**src/rtl/shift_pkg.sv**
```systemverilog
// rtl/shift_pkg.sv - shared mode codes, FSM encoding and step helper for iter_shifter
package shift_pkg;

    localparam logic [1:0] SHIFT_SLL  = 2'b00;
    localparam logic [1:0] SHIFT_SRL  = 2'b01;
    localparam logic [1:0] SHIFT_SRA  = 2'b10;
    localparam logic [1:0] SHIFT_ROTR = 2'b11;

    typedef enum logic [1:0] {
        ST_IDLE  = 2'b00,
        ST_SHIFT = 2'b01,
        ST_DONE  = 2'b10
    } state_t;

    // Positions to shift this cycle: never more than the per-cycle limit
    function automatic int unsigned step_amt(input int unsigned step, input int unsigned rem);
        return (rem < step) ? rem : step;
    endfunction

endpackage

```
**src/rtl/shift_step.sv**
```systemverilog
// rtl/shift_step.sv - one combinational shift of 0..STEP positions (rotate path under SHIFT_ROTATE_EN)
module shift_step
    import shift_pkg::*;
#(
    parameter int unsigned WIDTH = 32,
    parameter int unsigned AMT_W = 3
) (
    input  logic [WIDTH-1:0] din,
    input  logic [AMT_W-1:0] amt,
    input  logic [1:0]       mode,
    input  logic             sign,
    output logic [WIDTH-1:0] dout
);

`ifdef SHIFT_ROTATE_EN
    logic [2*WIDTH-1:0] dbl;
`endif

    // Select the shifted value; SRA fill comes from the sign latched at capture
    always_comb begin
        dout = din << amt;
`ifdef SHIFT_ROTATE_EN
        dbl  = {din, din} >> amt;
`endif
        case (mode)
            SHIFT_SRL: dout = din >> amt;
            SHIFT_SRA: dout = (din >> amt) | (sign ? ~({WIDTH{1'b1}} >> amt) : '0);
`ifdef SHIFT_ROTATE_EN
            SHIFT_ROTR: dout = dbl[WIDTH-1:0];
`endif
            default:   dout = din << amt;
        endcase
    end

endmodule

```
**src/rtl/iter_shifter.sv**
```systemverilog
// rtl/iter_shifter.sv - multi-cycle SLL/SRL/SRA shifter, rotate-right when SHIFT_ROTATE_EN is defined
module iter_shifter
    import shift_pkg::*;
#(
    parameter int unsigned WIDTH   = 32,
    parameter int unsigned STEP    = 4,
    parameter int unsigned SHAMT_W = $clog2(WIDTH)
) (
    input  logic               clk,
    input  logic               reset,
    input  logic               start,
    input  logic [1:0]         mode,
    input  logic [WIDTH-1:0]   data_in,
    input  logic [SHAMT_W-1:0] shamt,
    output logic               busy,
    output logic               done,
    output logic [WIDTH-1:0]   data_out
);

    localparam int unsigned AMT_W = $clog2(STEP) + 1;

    state_t             state;
    state_t             state_nx;
    logic [WIDTH-1:0]   work;
    logic [WIDTH-1:0]   step_out;
    logic [SHAMT_W-1:0] rem;
    logic [SHAMT_W-1:0] rem_nx;
    logic [1:0]         mode_q;
    logic [1:0]         mode_dec;
    logic               sign_q;
    logic [AMT_W-1:0]   k;
    logic               accept;
    logic               last;

    // A new request is only taken when no shift is running (IDLE or DONE)
    assign accept = start && (state != ST_SHIFT);
    assign k      = AMT_W'(step_amt(STEP, 32'(rem)));
    assign rem_nx = rem - SHAMT_W'(k);
    assign last   = (rem_nx == '0);

`ifdef SHIFT_ROTATE_EN
    assign mode_dec = mode;
`else
    assign mode_dec = (mode == SHIFT_ROTR) ? SHIFT_SLL : mode;
`endif

    shift_step #(
        .WIDTH (WIDTH),
        .AMT_W (AMT_W)
    ) u_step (
        .din  (work),
        .amt  (k),
        .mode (mode_q),
        .sign (sign_q),
        .dout (step_out)
    );

    // State register
    always_ff @(posedge clk or posedge reset) begin
        if (reset) state <= ST_IDLE;
        else       state <= state_nx;
    end

    // Next-state logic; DONE accepts a start exactly like IDLE
    always_comb begin
        state_nx = state;
        case (state)
            ST_IDLE, ST_DONE: begin
                if (start) state_nx = (shamt == '0) ? ST_DONE : ST_SHIFT;
                else       state_nx = ST_IDLE;
            end
            ST_SHIFT: state_nx = last ? ST_DONE : ST_SHIFT;
            default:  state_nx = ST_IDLE;
        endcase
    end

    // Handshake outputs decoded from state
    always_comb begin
        busy = (state == ST_SHIFT);
        done = (state == ST_DONE);
    end

    // Work register, remaining count and result; data_out only sees final values
    always_ff @(posedge clk or posedge reset) begin
        if (reset) begin
            work     <= '0;
            rem      <= '0;
            mode_q   <= SHIFT_SLL;
            sign_q   <= 1'b0;
            data_out <= '0;
        end else if (accept) begin
            work   <= data_in;
            rem    <= shamt;
            mode_q <= mode_dec;
            sign_q <= data_in[WIDTH-1];
            if (shamt == '0) data_out <= data_in;
        end else if (state == ST_SHIFT) begin
            work <= step_out;
            rem  <= rem_nx;
            if (last) data_out <= step_out;
        end
    end

endmodule

```
**config.mk**
```make
export PLATFORM = ihp-sg13g2
export DESIGN_NAME = iter_shifter
export DESIGN_NICKNAME = d
export VERILOG_FILES = /design/src/rtl/shift_pkg.sv /design/src/rtl/shift_step.sv /design/src/rtl/iter_shifter.sv
export SDC_FILE = /design/constraint.sdc
export NUM_CORES = 1
export LEC_CHECK = 0
export BUFFER_PORTS_ARGS = -buffer_cell sg13g2_buf_2
export CAP_MARGIN = 20
export CORE_MARGIN = 20
export CORE_UTILIZATION = 43
export DETAILED_ROUTE_END_ITERATION = 8
export SLEW_MARGIN = 20
export SYNTH_ARGS = -nofsm -noshare
export SYNTH_HDL_FRONTEND = slang
export SYNTH_HIERARCHICAL = 1
export SYNTH_SLANG_ARGS = --single-unit
```
**constraint.sdc**
```tcl
create_clock -name clk -period 4.5 [get_ports clk]
set_input_delay 0.45 -clock clk [delete_from_list [all_inputs] [get_ports clk]]
set_output_delay 0.45 -clock clk [all_outputs]
set_load 0.01 [all_outputs]
```
* Yosys cells after proc, flatten, opt, wreduce, memory -nomap -nowiden
Cells that the tools add are included.
Widths: inputs -> output; s select.
** Storage, ports and cells
- Register bits after elaboration :: 74
- Input bits :: 42
- Output and inout port bits :: 34
- Word-level logic and storage cells :: 44
** Operators by class
- Add/subtract/negate cells :: 1
- Order comparisons :: 1
- Eq/ne operators :: 7
- Shifts and indexed selects :: 3
- Mux-type cells :: 16
- Bitwise gates (word level) :: 2
- Reductions and logical operators :: 8
** Operators by type and width (number)
- $mux 32 :: 7
- $pmux 32 s2 :: 1
- $not 32->32 :: 1
- $or 32x32->32 :: 1
- $shl 32x3->32 :: 1
- $shr 32x3->32 :: 1
- $shr 32x3->32 const A :: 1
- $logic_not 5->1 :: 2
- $mux 5 :: 2
- $mux 2 :: 4
- $eq 2x2->1 const B :: 3
- $lt 5x3->1 const B :: 1
- $sub 5x3->5 :: 1
- $eq 2x1->1 const B :: 2
- $ne 2x1->1 const B :: 2
- $pmux 2 s2 :: 1
- $reduce_bool 2->1 :: 2
- $mux 3 :: 1
- $reduce_and 3->1 :: 1
- $logic_not 2->1 :: 1
- $reduce_or 2->1 :: 1
- $logic_and 1x1->1 :: 1

* Depth between registers and ports, before layout
Gate-level depths: netlist of the first run.
- Depth in word-level cells :: 10
- Gate-level depth with buffers :: 12

* By module
Netlist of the first run, hierarchy kept.
** Modules (own cells, without submodules)
- iter_shifter :: times used 1, cells an instance 233, area each 6118.1 µm², seq. area each 3625.2 µm²
- shift_step :: times used 1, cells an instance 310, area each 4864.3 µm², seq. area each 0.0 µm²

* Worst setup path after synthesis of the first run
Ideal clock, no wire load.
- Kind :: register -> register
- Start point :: register rem[2]
- End point :: register work[24]
- Arrival :: 1445 ps
- Required time :: 4378 ps
- Setup slack :: 2934 ps
- Cell stages (with the launch flop) :: 11
- Path buffers :: 3
- Clock period less this slack :: 1566 ps
- Cell sequence :: dfrbpq_1 -> nor2_1 -> nand2b_1 -> nor2_1 -> buf_8 -> buf_8 -> buf_4 -> mux4_1 -> mux4_1 -> mux2_1 -> mux2_1
** Between the ends
- Cells in the longest elaborated chain, start to end :: 9
- Elaborated cells on any way between the ends :: 11
** RTL lines
- start, declared :: line iter_shifter.sv:26 : logic [SHAMT_W-1:0] rem;
- start signal, assigned :: line iter_shifter.sv:93 : rem <= shamt;
- start signal, assigned :: line iter_shifter.sv:99 : rem <= rem_nx;
- $lt 5x3->1 :: line shift_pkg.sv:17 : return (rem < step) ? rem : step;
- $mux 3 * :: line shift_pkg.sv:17
- named net k[2] :: line iter_shifter.sv:31 : logic [AMT_W-1:0] k;
- $shr 32x3->32 :: line shift_step.sv:27 : SHIFT_SRA: dout = (din >> amt) | (sign ? ~({WIDTH{1'b1}} >> amt) : '0);
- $not 32->32 :: line shift_step.sv:27
- $mux 32 :: line shift_step.sv:27
- $or 32x32->32 :: line shift_step.sv:27
- $pmux 32 s2 * :: line shift_step.sv:25 : case (mode)
- named net step_out[24] :: line iter_shifter.sv:25 : logic [WIDTH-1:0] step_out;
- $mux 32 * :: line iter_shifter.sv:97 : end else if (state == ST_SHIFT) begin
- $mux 32 * :: line iter_shifter.sv:91 : end else if (accept) begin
- end signal, assigned :: line iter_shifter.sv:92 : work <= data_in;
- end signal, assigned :: line iter_shifter.sv:98 : work <= step_out;
- end, declared :: line iter_shifter.sv:24 : logic [WIDTH-1:0] work;
Mark *: on every way through the listed nets, which the timed path passes. The rest lies on a longest branch. The select of a mux whose other input is x is not followed.
A chain may end at the register's enable or synchronous reset.

* Worst setup path after layout of the first run
- Start point :: register rem[2]
- End point :: register data_out[31]
** Between the ends
- Cells in the longest elaborated chain, start to end :: 10
- Elaborated cells on any way between the ends :: 16
** RTL lines
- $lt 5x3->1 :: line shift_pkg.sv:17
- $mux 3 * :: line shift_pkg.sv:17
- named net k[2] :: line iter_shifter.sv:31
- $shr 32x3->32 :: line shift_step.sv:27
- $not 32->32 :: line shift_step.sv:27
- $mux 32 :: line shift_step.sv:27
- $or 32x32->32 :: line shift_step.sv:27
- $pmux 32 s2 * :: line shift_step.sv:25
- named net step_out[31] :: line iter_shifter.sv:25
- $mux 32 * :: line iter_shifter.sv:100 : if (last) data_out <= step_out;
- $mux 32 * :: line iter_shifter.sv:97
- $mux 32 * :: line iter_shifter.sv:91
- end signal, assigned :: line iter_shifter.sv:96 : if (shamt == '0) data_out <= data_in;
- end signal, assigned :: line iter_shifter.sv:100
- end, declared :: line iter_shifter.sv:17 : output logic [WIDTH-1:0] data_out
Marked as above.

==> results.json, run 1 <==
{
  "hold_viol": 0,
  "wire_per_inst_um": 33.0,
  "synth-seq-area-share": 0.330,
  "grt.overflow.total": 0,
  "outcome": "finished, violations left",
  "first_pass_iters": 4,
  "crit_arrival_ns": 2.63,
  "fmax_mhz": 406,
  "core_area_um2": 24700,
  "clock_latency_ns": 0.32,
  "synthTopCellsByCount": "mux2_1 (146), dfrbpq_1 (74), mux4_1 (49)",
  "holdBufCountCts": 0,
  "grtUsageTotal": 0.0732,
  "vias": 4543,
  "reg2regPathDepth": 12,
  "syn_inst": 543,
  "ys_types": 33,
  "yosysMostFrequentCell": "mux2_1",
  "cts_max_level": 4,
  "crit_start": "rem[2]",
  "rr_startpoint": "rem[2]",
  "grt_pass1_vias": 4868,
  "grt_pass1_wl_mm": 33.4,
  "maxCapViolations": 0,
  "fin_nets": 689,
  "violations": "fanout limit",
  "worstSetupEndpoint": "data_out[31]",
  "min_period_ns": 2.46,
  "yosysTopAreaCell": "dfrbpq_1",
  "clk_pin_slew_ns": 0.03,
  "clock_path_buffers": 2,
  "cts_setup_buffers": 0,
  "antenna_found_initial": 0,
  "antenna_left": 0,
  "syn_avg_cell_area_um2": 20.2,
  "rows": 41,
  "critical_path_class": "register to register",
  "crit_required_ns": 4.66,
  "setup_viol": 0,
  "synth_seq_cells": 74,
  "dp_hpwl_mm": 17.1,
  "cts_tree": "built",
  "drive_above_1_share": 0.152,
  "cts_root_buffer": "buf_8",
  "port_buffers": 75,
  "ys.flop_type": "dfrbpq_1",
  "gp_congestion": 0.513,
  "drc": 0,
  "worst_pin_slew_ns": 0.461,
  "start_util": 0.445,
  "crit_fanout": 7,
  "synthTopCellsByArea": "dfrbpq_1 (33%), mux2_1 (24%), mux4_1 (17%)",
  "hold_class": "register to register",
  "grt_start_max_net_pins": 17,
  "pin_count": 76,
  "syn-cell-area_um2": 11000,
  "end_kind": "register",
  "r2r-end": "data_out[31]",
  "drv_fanout": 1,
  "dieHeight_um": 200,
  "slew_violations": 0,
  "rsz0062_at_grt": "no",
  "viasPerCell": 6.98,
  "totalWireLength_mm": 21.5,
  "die_x_um": 200,
  "num_tap_cells": 0,
  "cts_buffers": 17,
  "yosysWarnings": 4,
  "yosys.area.top_type_share": 0.330,
  "cts_sinks": 74,
  "fin_skew_ns": 0.0361,
  "areaGrowthSynthToFinish_pct": 9.70,
  "start_kind": "register",
  "r2r_slack_ns": 2.04,
  "synthesis.nets": 585,
  "finalCritPeriodShare": 0.547,
  "drtIter0Drc": 187,
  "antenna_cells": 0,
  "relSlewSlack": 0.816,
  "cts.repair.resized": 0,
  "fin_tns_setup_ns": 0,
  "die-area_um2": 39900
}
[flip-flops by register name (all words and copies together) (netlist names)]
register / flops
state: 2
work: 32
data_out: 32
mode_q: 2
sign_q: 1
rem: 5
[worst min-delay path by stage]
stage / start / end / slack (ns) / cells past startpoint
detailed placement: data_out[29] / data_out[29] / 0.31 / 1
global route: data_out[13] / data_out[13] / 0.32 / 1
CTS: shamt[0] / rem[0] / 0.30 / 3
floorplan: mode_q[0] / mode_q[0] / 0.28 / 2
finish: data_out[13] / data_out[13] / 0.31 / 1
global placement: data_out[16] / data_out[16] / 0.31 / 1
[cell usage in the layout (no fill, tap or decap), types with 14 or more instances in the layout]
master / n
nand2b_1: 14
nor2b_1: 14
nor2_1: 15
dfrbpq_1: 74
o21ai_1: 32
a21oi_1: 34
buf_1: 80
buf_16: 16
nand2_1: 20
and2_1: 20
buf_2: 75
mux2_1: 146
mux4_1: 49
[metal layers]
metal | wire length [um] | share of wire | global-route usage | up-vias
Metal5 | 0 | 0 | 0 | -
Metal4 | 395 | 0.018 | 0 | 0
Metal3 | 9920 | 0.46 | 0.121 | 65
Metal2 | 11100 | 0.52 | 0.178 | 2169
Metal1 | - | - | - | 2309
[cells by family (layout without fill, tap and decap cells)]
kind of cell    Yosys count  in the layout  synth area share
simple gates            117            117            0.0957
compound gates           77             77            0.0667
buf+inv                  78            186            0.0937
flops                    74             74             0.330
xor+xnor                  2              2           0.00264
mux                     195            195             0.411
[area by class of cell]
cell class              count  area, um2
clock inverters             6       32.7
fillers                  1408      12700
inverters                   8       50.8
multi-input cells         391       6330
flip-flops and latches     74       3630
repair buffers            155       1260
clock buffers              17        749
[metrics by stage]
stage | util | area [um2] | hold slack, ns | cells | setup WS, ns
after CTS | 0.488 | 12000 | 0.303 | 651 | 2.02
after floorplan | - | 11000 | 0.282 | 543 | 2.55
final | 0.488 | 12000 | 0.315 | 651 | 2.04
after detailed placement | 0.456 | 11300 | 0.311 | 628 | 2.01
after global routing | 0.488 | 12000 | 0.325 | 651 | 1.79
after global placement | 0.456 | 11300 | 0.308 | 628 | 2.15
[worst max-delay path, stage by stage, from the launching register on]
cell and delay [ns]:
dfrbpq_1 0.21, nor2_1 0.11, nand2b_1 0.20, nor2_1 0.28, buf_1 0.19, buf_1 0.20
buf_1 0.21, mux2_1 0.23, mux2_1 0.14, a221oi_1 0.18, a21oi_1 0.11, mux2_1 0.15
mux2_1 0.12
Power of run 1 is left out: the tool's default activity adds up to more than one toggle a clock period on the data nets, which glitch-free logic cannot reach.
==> run 2: changes to the inputs <==
- ABC_AREA: unset -> 1
- clock period: 4.5 -> 2.5 ns (I/O delays scaled with it)
==> run 2 against run 1 <==
Effect of this change:
- the flow still finishes with violations (fanout limit)
- clock-buffer cell count is the same
- wire length grew 18%
- cell area grew 2.9%
- register-to-register slack lost 1.7 ns
- critical path type unchanged
- core utilization grew 1.7 points
- sequential share of layout area shrank 0.85 points
- die area shrank 1.2%
- synthesized cell count grew 76%
- critical path depth grew 4
- cell count grew 68%
- non-clock buffer count grew 16
==> results.json, run 2 <==
{
  "areaGrowthSynthToFinish_pct": 14.5,
  "start_util": 0.441,
  "use_metal2": 0.203,
  "clock_latency_ns": 0.30,
  "drc": 0,
  "viasPerCell": 5.86,
  "crit_fanout": 8,
  "ys_types": 25,
  "dieHeight_um": 199,
  "grtUsageTotal": 0.0871,
  "grt.overflow.total": 0,
  "synth_seq_cells": 74,
  "synthesis.nets": 997,
  "fin_skew_ns": 0.00732,
  "cts_buffers": 17,
  "drtIter0Drc": 333,
  "slowest_delay_ns": 0.21,
  "violations": "fanout limit",
  "crit_top_cell": "nand2_1",
  "first_pass_iters": 4,
  "fin_nets": 1131,
  "syn_avg_cell_area_um2": 11.3,
  "core_area_um2": 24500,
  "antenna_cells": 0,
  "pin_count": 76,
  "yosysMostFrequentCell": "nand2_1",
  "seqPwrFrac": 0.314,
  "hold_class": "input port to register",
  "clk_pin_slew_ns": 0.03,
  "totalWireLength_mm": 25.3,
  "grt_start_max_net_pins": 17,
  "crit_required_ns": 2.68,
  "p_sw_uw": 3520,
  "yosysWarnings": 4,
  "fill_cells": 1571,
  "synth-seq-area-share": 0.335,
  "ys.flop_type": "dfrbpq_1",
  "fmax_mhz": 462,
  "relSlewSlack": 0.851,
  "vias": 6409,
  "largest_registers": "data_out x32, work x32, rem x5",
  "antenna_left": 0,
  "rows": 41,
  "antenna_found_initial": 0,
  "num_tap_cells": 0,
  "dp_hpwl_mm": 20.7,
  "grt_pass1_vias": 6550,
  "synthTopCellsByCount": "nand2_1 (322), nand3_1 (173), inv_1 (84)",
  "start_kind": "register",
  "swShare": 0.426,
  "min_period_ns": 2.16,
  "fin_tns_setup_ns": 0,
  "final_common_cell": "nand2_1",
  "cts.repair.resized": 0,
  "drive_above_1_share": 0.145,
  "finalCritPeriodShare": 0.865,
  "syn-cell-area_um2": 10800,
  "gr-usage-metal3": 0.150,
  "p_comb_frac": 0.519,
  "worst_pin_slew_ns": 0.375,
  "cts_sinks": 74,
  "clock_path_buffers": 2,
  "peakVddDrop_uv": 22100,
  "die-area_um2": 39500,
  "metal4_usage": 0.000908,
  "yosysTopAreaCell": "dfrbpq_1",
  "cts_tree": "built",
  "outcome": "finished, violations left",
  "critical_path_class": "register to register",
  "syn_inst": 955,
  "cp_slowest_cell": "buf_1",
  "cts_max_level": 4,
  "slew_violations": 0,
  "synthTopCellsByArea": "dfrbpq_1 (33%), nand2_1 (22%), nand3_1 (15%)",
  "p_total_uw": 8270,
  "drv_fanout": 1,
  "gp_congestion": 0.526,
  "layout_common_cells": "nand2_1 (322), nand3_1 (173), buf_1 (96)",
  "cts_setup_buffers": 0,
  "hold_viol": 0,
  "internal-power_uw": 4740,
  "yosys.area.top_type_share": 0.335,
  "port_buffers": 75,
  "crit_arrival_ns": 2.34,
  "holdBufCountCts": 0,
  "leakage_uw": 0.804,
  "crit_chain": "nand2b_1 -> nor2_1 -> inv_1 -> nor2_1 -> buf_1 -> buf_1 -> buf_1 -> nand3_1 -> nand2_1 -> nor2_2 -> nor2_1 -> nand2_1 -> nand2_1 -> o21ai_1 -> nand2_1 -> o21ai_1",
  "cts_root_buffer": "buf_8",
  "pwr-share-clk": 0.167,
  "grt_busiest_layer": "Metal2",
  "power_density_nw_per_um2": 667,
  "maxCapViolations": 0,
  "setup_viol": 0,
  "rsz0062_at_grt": "no",
  "end_kind": "register",
  "wire_per_inst_um": 23.1,
  "grt_pass1_wl_mm": 40.1,
  "die_x_um": 199
}
[run 2: changes by cell type after synthesis, moves of 36 or more]
| cell | change |
|---|---|
| inv_1 | +78 |
| mux2_1 | -146 |
| mux4_1 | -49 |
| nand2_1 | +302 |
| nand2_2 | +36 |
| nand3_1 | +165 |
| nor2_1 | +44 |
| o21ai_1 | +42 |
[run 2: critical path, delay by kind of cell, from the launching register on]
kind            cells  cell delay, ns
simple gates       10            1.01
buf+inv             4            0.66
flops               1            0.19
compound gates      2            0.18
[run 2: metal layers]
| metal | routed length (um) | vias up |
|---|---|---|
| Metal5 | 42 | - |
| Metal4 | 762 | 9 |
| Metal3 | 12200 | 138 |
| Metal2 | 12300 | 2886 |
| Metal1 | - | 3376 |
[run 2: layout make-up]
class | instances | area, um2 | area share
clock buffers | 17 | 749 | 0.0605
multi-input cells | 733 | 6090 | 0.491
flip-flops and latches | 74 | 3630 | 0.292
inverters | 92 | 523 | 0.0422
repair buffers | 171 | 1380 | 0.111
clock inverters | 6 | 32.7 | 0.00263
[run 2: cell families (layout without fill, tap and decap cells)]
kind of cell | Yosys count | count (layout) | share of synthesized area
XOR/XNOR | 1 | 1 | 0.00134
AND/OR/NAND/NOR | 631 | 631 | 0.475
AO/OA/AOI/OAI | 101 | 101 | 0.0860
buffers and inverters | 148 | 286 | 0.102
flip-flops | 74 | 74 | 0.335
[run 2: path summary, 6_finish.rpt]
| check | startpoint | endpoint | slack (ns) | cells after the start |
|---|---|---|---|---|
| max in group asynchronous | reset | data_out[4] | 1.65 | 4 |
| setup / recovery | rem[3] | work[21] | 0.34 | 16 |
| hold reg to reg | rem[1] | rem[1] | 0.30 | 2 |
| min in group asynchronous | reset | work[14] | 0.31 | 2 |
| setup reg to reg | rem[3] | work[21] | 0.34 | 16 |
| hold / removal | mode[1] | mode_q[1] | 0.13 | 3 |
[run 2: through the flow]
step           setup WS, ns  instances  hold slack, ns   util  instance area, um2
5_1_grt              0.0922       1093           0.119  0.505               12400
6_report              0.338       1093           0.134  0.505               12400
3_5_place_dp          0.400       1070           0.288  0.473               11600
4_1_cts               0.359       1093           0.105  0.505               12400
3_3_place_gp          0.414       1070           0.285  0.473               11600
2_1_floorplan         0.754        955           0.272      -               10800
[run 2: power groups by stage]
stage / registers, uW / logic [uW] / clock network [uW]
CTS: 2600 / 4270 / 1400
detailed placement: 2610 / 4230 / 0
global placement: 2610 / 4230 / 0
finish: 2600 / 4290 / 1380
floorplan: 2570 / 3130 / 0
global route: 2640 / 4840 / 1440
Note: power is estimated with default switching activity, not from simulation.
